The PDK used here is IHP SG13G2 with a modified .lib file: the timing, capacitance and power values were changed, while the .lef, .gds and wire RC files are unchanged. All results below are for the modified .lib, and differ from what the original PDK gives.

===== src/rtl/alu_pkg.sv =====
// alu_pkg: ALU op encodings and the arbiter FSM state type shared by the ALU arbiter slice.
package alu_pkg;
  localparam logic [4:0] ALU_OP_ADD  = 5'b00000;
  localparam logic [4:0] ALU_OP_SLL  = 5'b00001;
  localparam logic [4:0] ALU_OP_SLT  = 5'b00010;
  localparam logic [4:0] ALU_OP_SLTU = 5'b00011;
  localparam logic [4:0] ALU_OP_XOR  = 5'b00100;
  localparam logic [4:0] ALU_OP_SRL  = 5'b00101;
  localparam logic [4:0] ALU_OP_OR   = 5'b00110;
  localparam logic [4:0] ALU_OP_AND  = 5'b00111;
  localparam logic [4:0] ALU_OP_SUB  = 5'b01000;
  localparam logic [4:0] ALU_OP_SRA  = 5'b01101;
  localparam logic [4:0] ALU_OP_BEQ  = 5'b10000;
  localparam logic [4:0] ALU_OP_BNE  = 5'b10001;
  localparam logic [4:0] ALU_OP_BLT  = 5'b10100;
  localparam logic [4:0] ALU_OP_BGE  = 5'b10101;
  localparam logic [4:0] ALU_OP_BLTU = 5'b10110;
  localparam logic [4:0] ALU_OP_BGEU = 5'b10111;
  typedef enum logic [1:0] {IDLE, WAIT, RESP} state_t;
endpackage


===== src/rtl/rr_arbiter2.sv =====
// rr_arbiter2: two-way one-hot grant, round-robin on ties or port 0 first when PRIO_FIXED.
// Ports: clk, reset_n (sync, active-low), req[1:0] request vector, en allows granting,
// gnt[1:0] one-hot combinational grant. last_q remembers the last granted port (resets to 1).
module rr_arbiter2 #(
  parameter bit PRIO_FIXED = 1'b0
) (
  input  logic       clk,
  input  logic       reset_n,
  input  logic [1:0] req,
  input  logic       en,
  output logic [1:0] gnt
);
  logic last_q, last_d, pick1;
  always_comb begin
    pick1 = req[1] & (~req[0] | (~PRIO_FIXED & ~last_q));
    gnt = en ? {pick1, req[0] & ~pick1} : 2'b00;
    last_d = |gnt ? gnt[1] : last_q;
  end
  always_ff @(posedge clk) begin
    if (!reset_n) last_q <= 1'b1;
    else last_q <= last_d;
  end
endmodule


===== src/rtl/alu_arbiter.sv =====
// alu_arbiter: shares one registered ALU between the execute stage (port 0) and branch unit (port 1).
// Ports: clk, reset_n (sync, active-low); reqN_valid/ready/op/a/b request channels;
// rspN_valid/ready/result/fault response channels; alu_available/op/in_a/in_b drive the ALU,
// alu_out/alu_fault are its registered outputs, valid the cycle after the strobe.
module alu_arbiter
  import alu_pkg::*;
#(
  parameter bit PRIO_FIXED = 1'b0
) (
  input  logic        clk,
  input  logic        reset_n,
  input  logic        req0_valid,
  input  logic        req1_valid,
  output logic        req0_ready,
  output logic        req1_ready,
  input  logic [4:0]  req0_op,
  input  logic [31:0] req0_a,
  input  logic [31:0] req0_b,
  input  logic [4:0]  req1_op,
  input  logic [31:0] req1_a,
  input  logic [31:0] req1_b,
  output logic        rsp0_valid,
  output logic        rsp1_valid,
  input  logic        rsp0_ready,
  input  logic        rsp1_ready,
  output logic [31:0] rsp0_result,
  output logic [31:0] rsp1_result,
  output logic        rsp0_fault,
  output logic        rsp1_fault,
  output logic        alu_available,
  output logic [4:0]  alu_op,
  output logic [31:0] alu_in_a,
  output logic [31:0] alu_in_b,
  input  logic [31:0] alu_out,
  input  logic        alu_fault
);
  state_t      state_q, state_d;
  logic        win_q, win_d;
  logic [31:0] res0_q, res0_d, res1_q, res1_d;
  logic        flt0_q, flt0_d, flt1_q, flt1_d;
  logic [1:0]  gnt;
  logic        cap0, cap1;
  // Grants only from IDLE and never while reset is held.
  rr_arbiter2 #(.PRIO_FIXED(PRIO_FIXED)) u_arb (
    .clk    (clk),
    .reset_n(reset_n),
    .req    ({req1_valid, req0_valid}),
    .en     (state_q == IDLE && reset_n),
    .gnt    (gnt)
  );
  always_ff @(posedge clk) begin
    if (!reset_n) begin
      state_q <= IDLE;
      win_q   <= 1'b0;
      res0_q  <= '0;
      res1_q  <= '0;
      flt0_q  <= 1'b0;
      flt1_q  <= 1'b0;
    end else begin
      state_q <= state_d;
      win_q   <= win_d;
      res0_q  <= res0_d;
      res1_q  <= res1_d;
      flt0_q  <= flt0_d;
      flt1_q  <= flt1_d;
    end
  end
  // ALU fault is only valid in WAIT, so the capture happens there and nowhere else.
  always_comb begin
    cap0 = state_q == WAIT && !win_q;
    cap1 = state_q == WAIT && win_q;
    state_d = state_q == IDLE ? (|gnt ? WAIT : IDLE) :
              state_q == WAIT ? RESP :
              (win_q ? rsp1_ready : rsp0_ready) ? IDLE : RESP;
    win_d  = |gnt ? gnt[1] : win_q;
    res0_d = cap0 ? alu_out : res0_q;
    flt0_d = cap0 ? alu_fault : flt0_q;
    res1_d = cap1 ? alu_out : res1_q;
    flt1_d = cap1 ? alu_fault : flt1_q;
  end
  always_comb begin
    req0_ready    = gnt[0];
    req1_ready    = gnt[1];
    alu_available = |gnt;
    alu_op        = gnt[1] ? req1_op : gnt[0] ? req0_op : '0;
    alu_in_a      = gnt[1] ? req1_a : gnt[0] ? req0_a : '0;
    alu_in_b      = gnt[1] ? req1_b : gnt[0] ? req0_b : '0;
    rsp0_valid    = state_q == RESP && !win_q;
    rsp1_valid    = state_q == RESP && win_q;
    rsp0_result   = res0_q;
    rsp1_result   = res1_q;
    rsp0_fault    = flt0_q;
    rsp1_fault    = flt1_q;
  end
endmodule


===== config.mk =====
export PLATFORM = ihp-sg13g2
export DESIGN_NAME = alu_arbiter
export DESIGN_NICKNAME = d
export VERILOG_FILES = /design/src/rtl/alu_pkg.sv /design/src/rtl/rr_arbiter2.sv /design/src/rtl/alu_arbiter.sv
export SDC_FILE = /design/constraint.sdc
export NUM_CORES = 1
export LEC_CHECK = 0
export BUFFER_PORTS_ARGS = -buffer_cell sg13g2_buf_2
export CAP_MARGIN = 40
export CORE_MARGIN = 20
export CORE_UTILIZATION = 45
export DETAILED_ROUTE_END_ITERATION = 7
export LIB_FILES = /design/modified/sg13g2_stdcell_typ_1p20V_25C.lib
export PLACE_DENSITY_LB_ADDON = 0.3
export SKIP_LAST_GASP = 1
export SYNTH_ARGS = -nofsm -noshare
export SYNTH_HDL_FRONTEND = slang
export SYNTH_HIERARCHICAL = 1
export SYNTH_SLANG_ARGS = --single-unit

===== constraint.sdc =====
create_clock -name clk -period 1.5 [get_ports clk]
set_input_delay 0.15 -clock clk [delete_from_list [all_inputs] [get_ports clk]]
set_output_delay 0.15 -clock clk [all_outputs]
set_load 0.02 [all_outputs]

===== ihp-sg13g2_excerpts/config.mk =====
# Some lines of ihp-sg13g2/config.mk
# A value set with ?= is a default, which the design's own settings replace.
export DONT_USE_CELLS += \
sg13g2_lgcp_1 \
sg13g2_sighold \
sg13g2_slgcp_1 \
sg13g2_dfrbp_2
export IO_PLACER_V ?= Metal2
export IO_PLACER_H ?= Metal3
export CORE_MARGIN ?= 17.5
export PLACE_DENSITY ?= 0.65
export MIN_ROUTING_LAYER    ?= Metal2
export MAX_ROUTING_LAYER    ?= Metal5

===== ihp-sg13g2_excerpts/tech.lef =====
# Some lines of ihp-sg13g2/lef/sg13g2_tech.lef
LAYER Metal1
  TYPE ROUTING ;
  DIRECTION HORIZONTAL ;
  PITCH 0.42 ;
  WIDTH 0.16 ;
END Metal1
LAYER Metal2
  TYPE ROUTING ;
  DIRECTION VERTICAL ;
  PITCH 0.48 ;
  WIDTH 0.20 ;
END Metal2
LAYER Metal3
  TYPE ROUTING ;
  DIRECTION HORIZONTAL ;
  PITCH 0.42 ;
  WIDTH 0.20 ;
END Metal3
LAYER Metal4
  TYPE ROUTING ;
  DIRECTION VERTICAL ;
  PITCH 0.48 ;
  WIDTH 0.20 ;
END Metal4
LAYER Metal5
  TYPE ROUTING ;
  DIRECTION HORIZONTAL ;
  PITCH 0.42 ;
  WIDTH 0.20 ;
END Metal5
# Some lines of ihp-sg13g2/lef/sg13g2_stdcell.lef
SITE CoreSite
  CLASS CORE ;
  SIZE 0.48 BY 3.78 ;
END CoreSite

===== ihp-sg13g2_excerpts/setRC.tcl =====
# Some lines of ihp-sg13g2/setRC.tcl
# kohm/um and pF/um, for estimates until the routed wires are extracted.
set_layer_rc -layer Metal2 -resistance 2.53519E-03 -capacitance 1.69121E-04
set_layer_rc -layer Metal3 -resistance 1.54329E-03 -capacitance 1.82832E-04
set_layer_rc -layer Metal4 -resistance 6.31424E-04 -capacitance 1.66454E-04
set_layer_rc -layer Metal5 -resistance 6.84051E-04 -capacitance 8.57431E-05
set_wire_rc -signal -resistance 2.07259E-03 -capacitance 1.73072E-04
set_wire_rc -clock -resistance 2.48603E-03 -capacitance 1.44812E-04

===== ihp-sg13g2_excerpts/modified/cells.lib =====
/* modified .lib: these are not the original PDK's values */
/* Excerpt of the modified library that the flow read. Cells: for some kinds of gate, the type with
   the most total area after synthesis. It also covers part of the worst setup path after layout.
   Delay tables are given for some arcs of that path, cut to the rows and columns near its slews and
   loads. Where several tables fit an arc's edges, the slowest sets its delay; tables that set no
   delay on this path are left out. Further tables are examples, with their first few index points
   only. Everything else is left out. */
/* /design/modified/sg13g2_stdcell_typ_1p20V_25C.lib (modified) */
library (sg13g2_stdcell_typ_1p20V_25C) {
  delay_model : table_lookup;
  capacitive_load_unit (1,pf);
  leakage_power_unit : "1pW";
  time_unit : "1ns";
  voltage_unit : "1V";
  nom_voltage : 1.2;
  power_lut_template (POWER_7x7ds1) {
    variable_1 : input_transition_time;
    variable_2 : total_output_net_capacitance;
  }
  lu_table_template (TIMING_DELAY_7x7ds1) {
    variable_1 : input_net_transition;
    variable_2 : total_output_net_capacitance;
  }
  power_lut_template (passive_POWER_7x1ds1) {
    variable_1 : input_transition_time;
  }
  cell (sg13g2_a21oi_2) {
    area : 14.5152;
    pin (Y) {
      direction : "output";
      function : "!((A1*A2)+B1)";
      timing () {
        related_pin : "B1";
        timing_sense : negative_unate;
        timing_type : combinational;
        when : "(A1 * !A2)";
        cell_rise (TIMING_DELAY_7x7ds1) {
          index_1 ("0.0186, 0.0966");
          index_2 ("0.001, 0.0468");
          values ( \
            "0.0450231, 0.198462", \
            "0.0739808, 0.237926" \
          );
        }
      }
    }
    pin (A1) {
      direction : "input";
      capacitance : 0.00430165;
    }
    pin (A2) {
      direction : "input";
      capacitance : 0.00449941;
    }
    pin (B1) {
      direction : "input";
      capacitance : 0.00417368;
    }
  }
  cell (sg13g2_a22oi_1) {
    area : 10.8486;
    cell_leakage_power : 241.625;
    pin (Y) {
      direction : "output";
      function : "!((A1*A2)+(B1*B2))";
      internal_power () {
        related_pin : "B2";
        rise_power (POWER_7x7ds1) {
          index_1 ("0.0186, 0.0966, 0.174");
          index_2 ("0.001, 0.0234, 0.039");
          values ( \
            "0.00225358, 0.00246638, 0.0024561", \
            "0.00202296, 0.00226946, 0.00232207", \
            "0.0020686, 0.00225255, 0.00224512" \
          );
        }
      }
    }
    pin (A1) {
      direction : "input";
      capacitance : 0.00229667;
    }
    pin (A2) {
      direction : "input";
      capacitance : 0.00229081;
    }
    pin (B1) {
      direction : "input";
      capacitance : 0.00224802;
    }
    pin (B2) {
      direction : "input";
      capacitance : 0.00223139;
    }
  }
  cell (sg13g2_and2_1) {
    area : 9.072;
    cell_leakage_power : 225.68;
    pin (X) {
      direction : "output";
      function : "(A*B)";
      timing () {
        related_pin : "A";
        timing_sense : positive_unate;
        timing_type : combinational;
        cell_rise (TIMING_DELAY_7x7ds1) {
          index_1 ("0.0186, 0.0966");
          index_2 ("0.001, 0.0234");
          values ( \
            "0.105413, 0.21478", \
            "0.156595, 0.26751" \
          );
        }
      }
      internal_power () {
        related_pin : "B";
        rise_power (POWER_7x7ds1) {
          index_1 ("0.0186, 0.0966");
          index_2 ("0.001, 0.0234, 0.039");
          values ( \
            "0.00508562, 0.00534755, 0.00534908", \
            "0.00492517, 0.00515965, 0.00522234" \
          );
        }
      }
    }
    pin (A) {
      direction : "input";
      capacitance : 0.00244086;
    }
    pin (B) {
      direction : "input";
      capacitance : 0.00243468;
    }
  }
  cell (sg13g2_buf_16) {
    area : 45.36;
    cell_leakage_power : 3241.81;
    pin (X) {
      direction : "output";
      function : "A";
    }
    pin (A) {
      direction : "input";
      capacitance : 0.0156859;
    }
  }
  cell (sg13g2_buf_8) {
    area : 23.5872;
    pin (X) {
      direction : "output";
      function : "A";
      timing () {
        related_pin : "A";
        timing_sense : positive_unate;
        timing_type : combinational;
        cell_rise (TIMING_DELAY_7x7ds1) {
          index_1 ("0.0186, 0.0966, 0.174");
          index_2 ("0.001, 0.1872");
          values ( \
            "0.0636923, 0.146731", \
            "0.106793, 0.191172", \
            "0.134835, 0.221452" \
          );
        }
      }
    }
    pin (A) {
      direction : "input";
      capacitance : 0.00788052;
    }
  }
  cell (sg13g2_dfrbpq_1) {
    area : 48.9888;
    cell_leakage_power : 1174.19;
    pin (Q) {
      direction : "output";
      function : "IQ";
    }
    pin (CLK) {
      direction : "input";
      capacitance : 0.00282507;
      internal_power () {
        rise_power (passive_POWER_7x1ds1) {
          index_1 ("0.0186, 0.0966");
          values ( \
            "0.0101631, 0.00980766" \
          );
        }
      }
    }
    pin (D) {
      direction : "input";
      capacitance : 0.00144801;
    }
    pin (RESET_B) {
      direction : "input";
      capacitance : 0.00518839;
    }
    ff (IQ,IQN) {
      clear : "RESET_B'";
      clocked_on : "CLK";
      next_state : "D";
    }
  }
  cell (sg13g2_dfrbpq_2) {
    area : 50.8032;
    pin (Q) {
      direction : "output";
      function : "IQ";
      timing () {
        related_pin : "CLK";
        timing_sense : non_unate;
        timing_type : rising_edge;
        cell_fall (TIMING_DELAY_7x7ds1) {
          index_1 ("0.0186, 0.0966");
          index_2 ("0.001, 0.0468");
          values ( \
            "0.148448, 0.20396", \
            "0.181892, 0.23734" \
          );
        }
      }
    }
    pin (CLK) {
      direction : "input";
      capacitance : 0.00283464;
    }
    pin (D) {
      direction : "input";
      capacitance : 0.00145175;
    }
    pin (RESET_B) {
      direction : "input";
      capacitance : 0.00523333;
    }
    ff (IQ,IQN) {
      clear : "RESET_B'";
      clocked_on : "CLK";
      next_state : "D";
    }
  }
  cell (sg13g2_inv_1) {
    area : 5.4432;
    cell_leakage_power : 91.9847;
    pin (Y) {
      direction : "output";
      function : "!(A)";
    }
    pin (A) {
      direction : "input";
      capacitance : 0.00237998;
    }
  }
  cell (sg13g2_inv_2) {
    area : 7.2576;
    pin (Y) {
      direction : "output";
      function : "!(A)";
      timing () {
        related_pin : "A";
        timing_sense : negative_unate;
        timing_type : combinational;
        cell_rise (TIMING_DELAY_7x7ds1) {
          index_1 ("0.0966, 0.174");
          index_2 ("0.001, 0.0468");
          values ( \
            "0.0484754, 0.182471", \
            "0.0595102, 0.230551" \
          );
        }
      }
    }
    pin (A) {
      direction : "input";
      capacitance : 0.00471015;
    }
  }
  cell (sg13g2_mux2_1) {
    area : 18.144;
    cell_leakage_power : 391.679;
    pin (X) {
      direction : "output";
      function : "(!S*A0)+(S*A1)";
      timing () {
        related_pin : "A0";
        timing_sense : positive_unate;
        timing_type : combinational;
        cell_rise (TIMING_DELAY_7x7ds1) {
          index_1 ("0.0186, 0.0966, 0.174");
          index_2 ("0.001, 0.0234");
          values ( \
            "0.104979, 0.198819", \
            "0.152169, 0.246451", \
            "0.184282, 0.27975" \
          );
        }
      }
    }
    pin (A0) {
      direction : "input";
      capacitance : 0.00194638;
    }
    pin (A1) {
      direction : "input";
      capacitance : 0.00201923;
    }
    pin (S) {
      direction : "input";
      capacitance : 0.00353522;
    }
  }
  cell (sg13g2_nand2_2) {
    area : 10.8864;
    pin (Y) {
      direction : "output";
      function : "!(A*B)";
      timing () {
        related_pin : "A";
        timing_sense : negative_unate;
        timing_type : combinational;
        cell_fall (TIMING_DELAY_7x7ds1) {
          index_1 ("0.0966, 0.174");
          index_2 ("0.001, 0.0468");
          values ( \
            "0.0613169, 0.214055", \
            "0.0761788, 0.259362" \
          );
        }
      }
    }
    pin (A) {
      direction : "input";
      capacitance : 0.00408188;
    }
    pin (B) {
      direction : "input";
      capacitance : 0.00417058;
    }
  }
  cell (sg13g2_nand3_1) {
    area : 9.072;
    cell_leakage_power : 147.342;
    pin (Y) {
      direction : "output";
      function : "!(A*B*C)";
    }
    pin (A) {
      direction : "input";
      capacitance : 0.00210223;
    }
    pin (B) {
      direction : "input";
      capacitance : 0.00219693;
    }
    pin (C) {
      direction : "input";
      capacitance : 0.00217479;
    }
  }
  cell (sg13g2_nor2b_2) {
    area : 12.7008;
    pin (Y) {
      direction : "output";
      function : "!(A+!B_N)";
      timing () {
        related_pin : "B_N";
        timing_sense : positive_unate;
        timing_type : combinational;
        cell_rise (TIMING_DELAY_7x7ds1) {
          index_1 ("0.0186, 0.0966");
          index_2 ("0.001, 0.0468");
          values ( \
            "0.101339, 0.276037", \
            "0.150393, 0.325244" \
          );
        }
      }
    }
    pin (A) {
      direction : "input";
      capacitance : 0.00493434;
    }
    pin (B_N) {
      direction : "input";
      capacitance : 0.00233201;
    }
  }
  cell (sg13g2_nor3_1) {
    area : 9.072;
    cell_leakage_power : 139.774;
    pin (Y) {
      direction : "output";
      function : "!(A+B+C)";
    }
    pin (A) {
      direction : "input";
      capacitance : 0.00261955;
    }
    pin (B) {
      direction : "input";
      capacitance : 0.00262937;
    }
    pin (C) {
      direction : "input";
      capacitance : 0.00252192;
    }
  }
  cell (sg13g2_nor3_2) {
    area : 16.3296;
    pin (Y) {
      direction : "output";
      function : "!(A+B+C)";
      timing () {
        related_pin : "B";
        timing_sense : negative_unate;
        timing_type : combinational;
        cell_rise (TIMING_DELAY_7x7ds1) {
          index_1 ("0.0186, 0.0966");
          index_2 ("0.001, 0.0468");
          values ( \
            "0.0834598, 0.34752", \
            "0.115124, 0.38505" \
          );
        }
      }
    }
    pin (A) {
      direction : "input";
      capacitance : 0.00501093;
    }
    pin (B) {
      direction : "input";
      capacitance : 0.00500407;
    }
    pin (C) {
      direction : "input";
      capacitance : 0.00484751;
    }
  }
  cell (sg13g2_o21ai_1) {
    area : 9.072;
    cell_leakage_power : 210.222;
    pin (Y) {
      direction : "output";
      function : "!((A1+A2)*B1)";
      timing () {
        related_pin : "A1";
        timing_sense : negative_unate;
        timing_type : combinational;
        cell_rise (TIMING_DELAY_7x7ds1) {
          index_1 ("0.0186, 0.0966, 0.174");
          index_2 ("0.001, 0.0234");
          values ( \
            "0.0594889, 0.199028", \
            "0.08486, 0.227868", \
            "0.101357, 0.252551" \
          );
        }
      }
    }
    pin (A1) {
      direction : "input";
      capacitance : 0.00269724;
    }
    pin (A2) {
      direction : "input";
      capacitance : 0.00267248;
    }
    pin (B1) {
      direction : "input";
      capacitance : 0.0025677;
    }
  }
  cell (sg13g2_or2_1) {
    area : 9.072;
    cell_leakage_power : 135.576;
    pin (X) {
      direction : "output";
      function : "(A+B)";
      timing () {
        related_pin : "A";
        timing_sense : positive_unate;
        timing_type : combinational;
        cell_rise (TIMING_DELAY_7x7ds1) {
          index_1 ("0.0186, 0.0966, 0.174");
          index_2 ("0.001, 0.0234");
          values ( \
            "0.0913141, 0.198192", \
            "0.151519, 0.259245", \
            "0.190345, 0.29948" \
          );
        }
      }
    }
    pin (A) {
      direction : "input";
      capacitance : 0.00224656;
    }
    pin (B) {
      direction : "input";
      capacitance : 0.00209038;
    }
  }
  cell (sg13g2_tiehi) {
    area : 7.2576;
    cell_leakage_power : 95.2284;
    pin (L_HI) {
      direction : "output";
      function : "1";
    }
  }
}

Results with the modified .lib:
Use of the excerpt's cells after synthesis
{"lib_cell": "dfrbpq_1", "count": 70, "total_area_um2": 3429.2}
{"lib_cell": "a22oi_1", "count": 69, "total_area_um2": 748.6}
{"lib_cell": "and2_1", "count": 67, "total_area_um2": 607.8}
{"lib_cell": "mux2_1", "count": 30, "total_area_um2": 544.3}
{"lib_cell": "inv_1", "count": 73, "total_area_um2": 397.4}
{"lib_cell": "buf_16", "count": 8, "total_area_um2": 362.9}
{"lib_cell": "nand3_1", "count": 34, "total_area_um2": 308.4}
{"lib_cell": "nand2_2", "count": 22, "total_area_um2": 239.5}
{"lib_cell": "buf_8", "count": 7, "total_area_um2": 165.1}
{"lib_cell": "o21ai_1", "count": 10, "total_area_um2": 90.7}
{"lib_cell": "nor3_1", "count": 3, "total_area_um2": 27.2}
{"lib_cell": "tiehi", "count": 2, "total_area_um2": 14.5}
{"lib_cell": "nor2b_2", "count": 1, "total_area_um2": 12.7}
{"lib_cell": "or2_1", "count": 1, "total_area_um2": 9.1}
{"lib_cell": "inv_2", "count": 1, "total_area_um2": 7.3}
{"lib_cell": "other types (12)", "count": 78, "total_area_um2": 736.6}
{"lib_cell": "all cells", "count": 476, "total_area_um2": 7701.3}

Slew, load and delay along the final worst setup path
Loads are pin plus wire capacitance. Wire resistance can move a delay away from a plain table lookup.
{"block": "layout_path_start", "kind": "reg2out", "launch_clk_at_ns": 0.3599}
{"lib_cell": "dfrbpq_2", "arc": "CLK to Q", "edges": "rise to fall", "input_wire_delay_ns": 0.0000, "in_slew_ns": 0.0380, "output_load_pF": 0.0108, "arc_delay_ns": 0.1686, "t_out_ns": 0.5285}
{"lib_cell": "nor3_2", "arc": "B to Y", "edges": "fall to rise", "input_wire_delay_ns": 0.0001, "in_slew_ns": 0.0268, "output_load_pF": 0.0126, "arc_delay_ns": 0.1536, "t_out_ns": 0.6822}
{"lib_cell": "nand2_2", "arc": "A to Y", "edges": "rise to fall", "input_wire_delay_ns": 0.0001, "in_slew_ns": 0.1424, "output_load_pF": 0.0066, "arc_delay_ns": 0.0911, "t_out_ns": 0.7734}
{"lib_cell": "a21oi_2", "arc": "B1 to Y", "edges": "fall to rise", "input_wire_delay_ns": 0.0001, "in_slew_ns": 0.0654, "output_load_pF": 0.0087, "arc_delay_ns": 0.0892, "t_out_ns": 0.8627}
{"lib_cell": "nor2b_2", "arc": "B_N to Y", "edges": "rise to rise", "input_wire_delay_ns": 0.0000, "in_slew_ns": 0.0749, "output_load_pF": 0.0101, "arc_delay_ns": 0.1716, "t_out_ns": 1.0343}
{"lib_cell": "buf_2", "arc": "A to X", "edges": "rise to rise", "input_wire_delay_ns": 0.0000, "in_slew_ns": 0.0850, "output_load_pF": 0.0110, "arc_delay_ns": 0.1178, "t_out_ns": 1.1521}
{"lib_cell": "buf_8", "arc": "A to X", "edges": "rise to rise", "input_wire_delay_ns": 0.0002, "in_slew_ns": 0.0406, "output_load_pF": 0.0805, "arc_delay_ns": 0.1111, "t_out_ns": 1.2634}
{"lib_cell": "buf_8", "arc": "A to X", "edges": "rise to rise", "input_wire_delay_ns": 0.0009, "in_slew_ns": 0.0594, "output_load_pF": 0.0340, "arc_delay_ns": 0.1009, "t_out_ns": 1.3651}
{"lib_cell": "a22oi_1", "arc": "B2 to Y", "edges": "rise to fall", "input_wire_delay_ns": 0.0008, "in_slew_ns": 0.0354, "output_load_pF": 0.0103, "arc_delay_ns": 0.0901, "t_out_ns": 1.4561}
{"lib_cell": "inv_2", "arc": "A to Y", "edges": "fall to rise", "input_wire_delay_ns": 0.0001, "in_slew_ns": 0.1059, "output_load_pF": 0.0232, "arc_delay_ns": 0.1166, "t_out_ns": 1.5728}
{"lib_cell": "buf_8", "arc": "A to X", "edges": "rise to rise", "input_wire_delay_ns": 0.0008, "in_slew_ns": 0.0982, "output_load_pF": 0.0396, "arc_delay_ns": 0.1242, "t_out_ns": 1.6978}
{"block": "layout_capture", "t_arrival_ns": 1.6997, "t_required_ns": 1.3500, "path_slack_ns": -0.3497}

Results with the modified .lib:
==> metrics.csv <==
metric;value;unit
Crit path top cell by count;buf_8;
Setup crit start kind;flop;
Die ar.;29200;sq um
pin count of the biggest net entering global routing;17;
leakage;714;nW
Starting Density;47.3;%
CTS tree;built;
Worst slew margin;92.3;%
CP Cell Sequence;nor3_2 > nand2_2 > a21oi_2 > nor2b_2 > buf_2 > buf_8 > buf_8 > a22oi_1 > inv_2 > buf_8;
first-pass GRT wire length;42.2;mm
RSZ-0062 raised after global routing;true;
crit path DAT;1700;ps
outcome;complete, but fails checks;
period utilization;123;%
DR vias/cell;5.82;
total negative slack;-17970;ps
failing checks;fanout limit, setup timing;
# H-tree levels;4;
CP peak stage delay;170;ps
Layout Nets;1106;
GRT Total Usage;13.6;%
share of layout cells above drive strength 1;49.9;%
Post-Synthesis Cells;476;
final instance area;13000;sq um
Final Hold Viols;0;
max-fanout violation count;1;
WL/cell;34.9;um
Buffers on Ports;316;
drt pass-1 iters;5;
Clock Latency Late Sink;360;ps
crit end category;output port;
Tapcell Cnt;0;
I/O pins;317;
GRT overflow;0;
antenna violations before repair;0;
Clock Tree Buf Depth;2;
Worst Tran Pin Value;193;ps
CTS Buf Count;17;
via count;5451;
# Max-Cap Violations;0;
non-filler cells, final;937;
wl on Metal2;16.1;mm
Final min period;1850;ps
Clock Pin Slew Worst Setup and Hold Paths;40;ps
Row Count;33;
number of diodes;0;
Crit path required time;1350;ps
Yosys reg bits;70;
yosys warns;4;
DR DRC count;0;
DRT antenna net count;0;
area grow syn2layout;68.7;%
Placed Cells incl. Taps;886;
final worst slack;-350;ps
slowest stage cell on the critical path;dfrbpq_2;
CTS Sinks;70;
Metal3 wire len;12.0;mm
setup violators final;71;
syn avg cell area;16.2;sq um
Post-Syn Area;7700;sq um
Placed Area;10900;sq um
root buf cell;buf_4;
core region area;16300;sq um
Hold/Removal Path Class;in2reg;
WL Metal4;4.24;mm
Slew Limit Fails;0;
via count of the first global-routing pass;5130;
die span in y;171;um
kind of critical path;reg2out;
DRT iter0 DRCs;442;
VDD IR-drop max;3.29;mV
CP Max Fanout;7;
Distinct cells, synth;27;
hold_ws;59.4;ps
Seq/Total Area, Yosys;44.5;%
Post-Route Skew;2.98;ps
maximum clock rate;541;MHz
post-layout util;79.8;%
dpl hpwl;22.9;mm
Total Routed Length;32.7;mm
Synth Flop Type;dfrbpq_1;
total power divided by cell area;337;nW/um^2
Die X;171;um
Placer Congestion;0.764;
[worst paths after layout]
path | slack [ps] | cells after the start | endpoint | startpoint
worst max-delay path | -350 | 10 | alu_in_a[24] | state_q[0]
worst min-delay path | 60 | 4 | state_q[1] | rsp1_ready
worst max register to register | -210 | 12 | state_q[0] | state_q[0]
worst min register to register | 270 | 2 | rsp1_result[4] | rsp1_result[4]
[metrics by stage]
step / power [mW] / setup slack [ps]
final: 4.37 / -350
after global routing: 4.53 / -475
after CTS: 4.27 / -261
after detailed placement: 3.05 / 14.8
after global placement: 3.03 / 80.4
after floorplan: 2.79 / 44.2
[cell families after synthesis]
logic type             share of synthesized area (%)
multiplexers                                    7.85
AO/OA/AOI/OAI                                   11.5
AND/OR/NAND/NOR                                 20.7
buffers and inverters                           15.3
flip-flops                                      44.5
other                                          0.188
[cell usage after synthesis (8+ instances only)]
master    count  share of area, %
o21ai_1      10               1.2
nand3_1      34               4.0
buf_2        15               1.8
mux2_1       30               7.1
inv_1        73               5.2
nand2b_1     25               2.9
and2_1       67               7.9
nand2_2      22               3.1
a22oi_1      69               9.7
nand2_1      14               1.3
dfrbpq_1     70                45
buf_16        8               4.7
[layout make-up]
type                       count  area [sq um]
timing repair buffer         407          4900
sequential                    70          3430
fill                         609          3290
multi-input combinational    289          3100
clock buffer                  27           537
inverter                      74           510
tie                           70           508
[cells in the final DEF (no fill, tap or decap), drive strengths merged]
cell	Yosys	final
a21oi	5	5
a22oi	69	69
and2	67	67
and3	1	1
buf	41	424
dfrbpq	70	70
dlygate4sd3	0	10
inv	74	74
mux2	33	33
nand2	36	36
nand2b	26	26
nand3	34	34
nand3b	1	1
nor2	2	2
nor2b	1	1
nor3	3	3
o21ai	10	10
or2	1	1
tiehi	2	70
[per-layer routing]
| metal | GRT usage (%) | part of all wire (%) | vias up |
|---|---|---|---|
| Metal1 | - | - | 2468 |
| Metal2 | 36.0 | 49 | 2504 |
| Metal3 | 18.4 | 37 | 446 |
| Metal4 | 2.35 | 13 | 33 |
| Metal5 | 0.184 | 0.88 | - |
[state kept, by name (all words and copies together), names as in the netlist]
register,flops
win_q,1
u_arb/last_q,1
rsp0_result,32
rsp1_result,32
rsp0_fault,1
state_q,2
rsp1_fault,1
[power breakdown]
part | switching, mW | total [mW] | internal, mW
combinational | 0.525 | 0.873 | 0.348
clock | 0.541 | 1.09 | 0.552
sequential | 0.0193 | 2.41 | 2.39
total | 1.09 | 4.37 | 3.29
[what timing repair did]
item	4_1_cts	5_1_grt
gates resized for setup	101	53
hold endpoints to repair	11	0
pin swaps	52	20
setup buffers	13	5
hold buffers	10	0
endpoints found under the setup margin	71	73
[critical path, delay by kind of cell, from the launching register on]
| kind | cells | cell delay, ps |
|---|---|---|
| buffers and inverters | 5 | 570 |
| AND/OR/NAND/NOR | 3 | 410 |
| AO/OA/AOI/OAI | 2 | 180 |
| flip-flops | 1 | 170 |
Power figures use the tool's default switching activity.
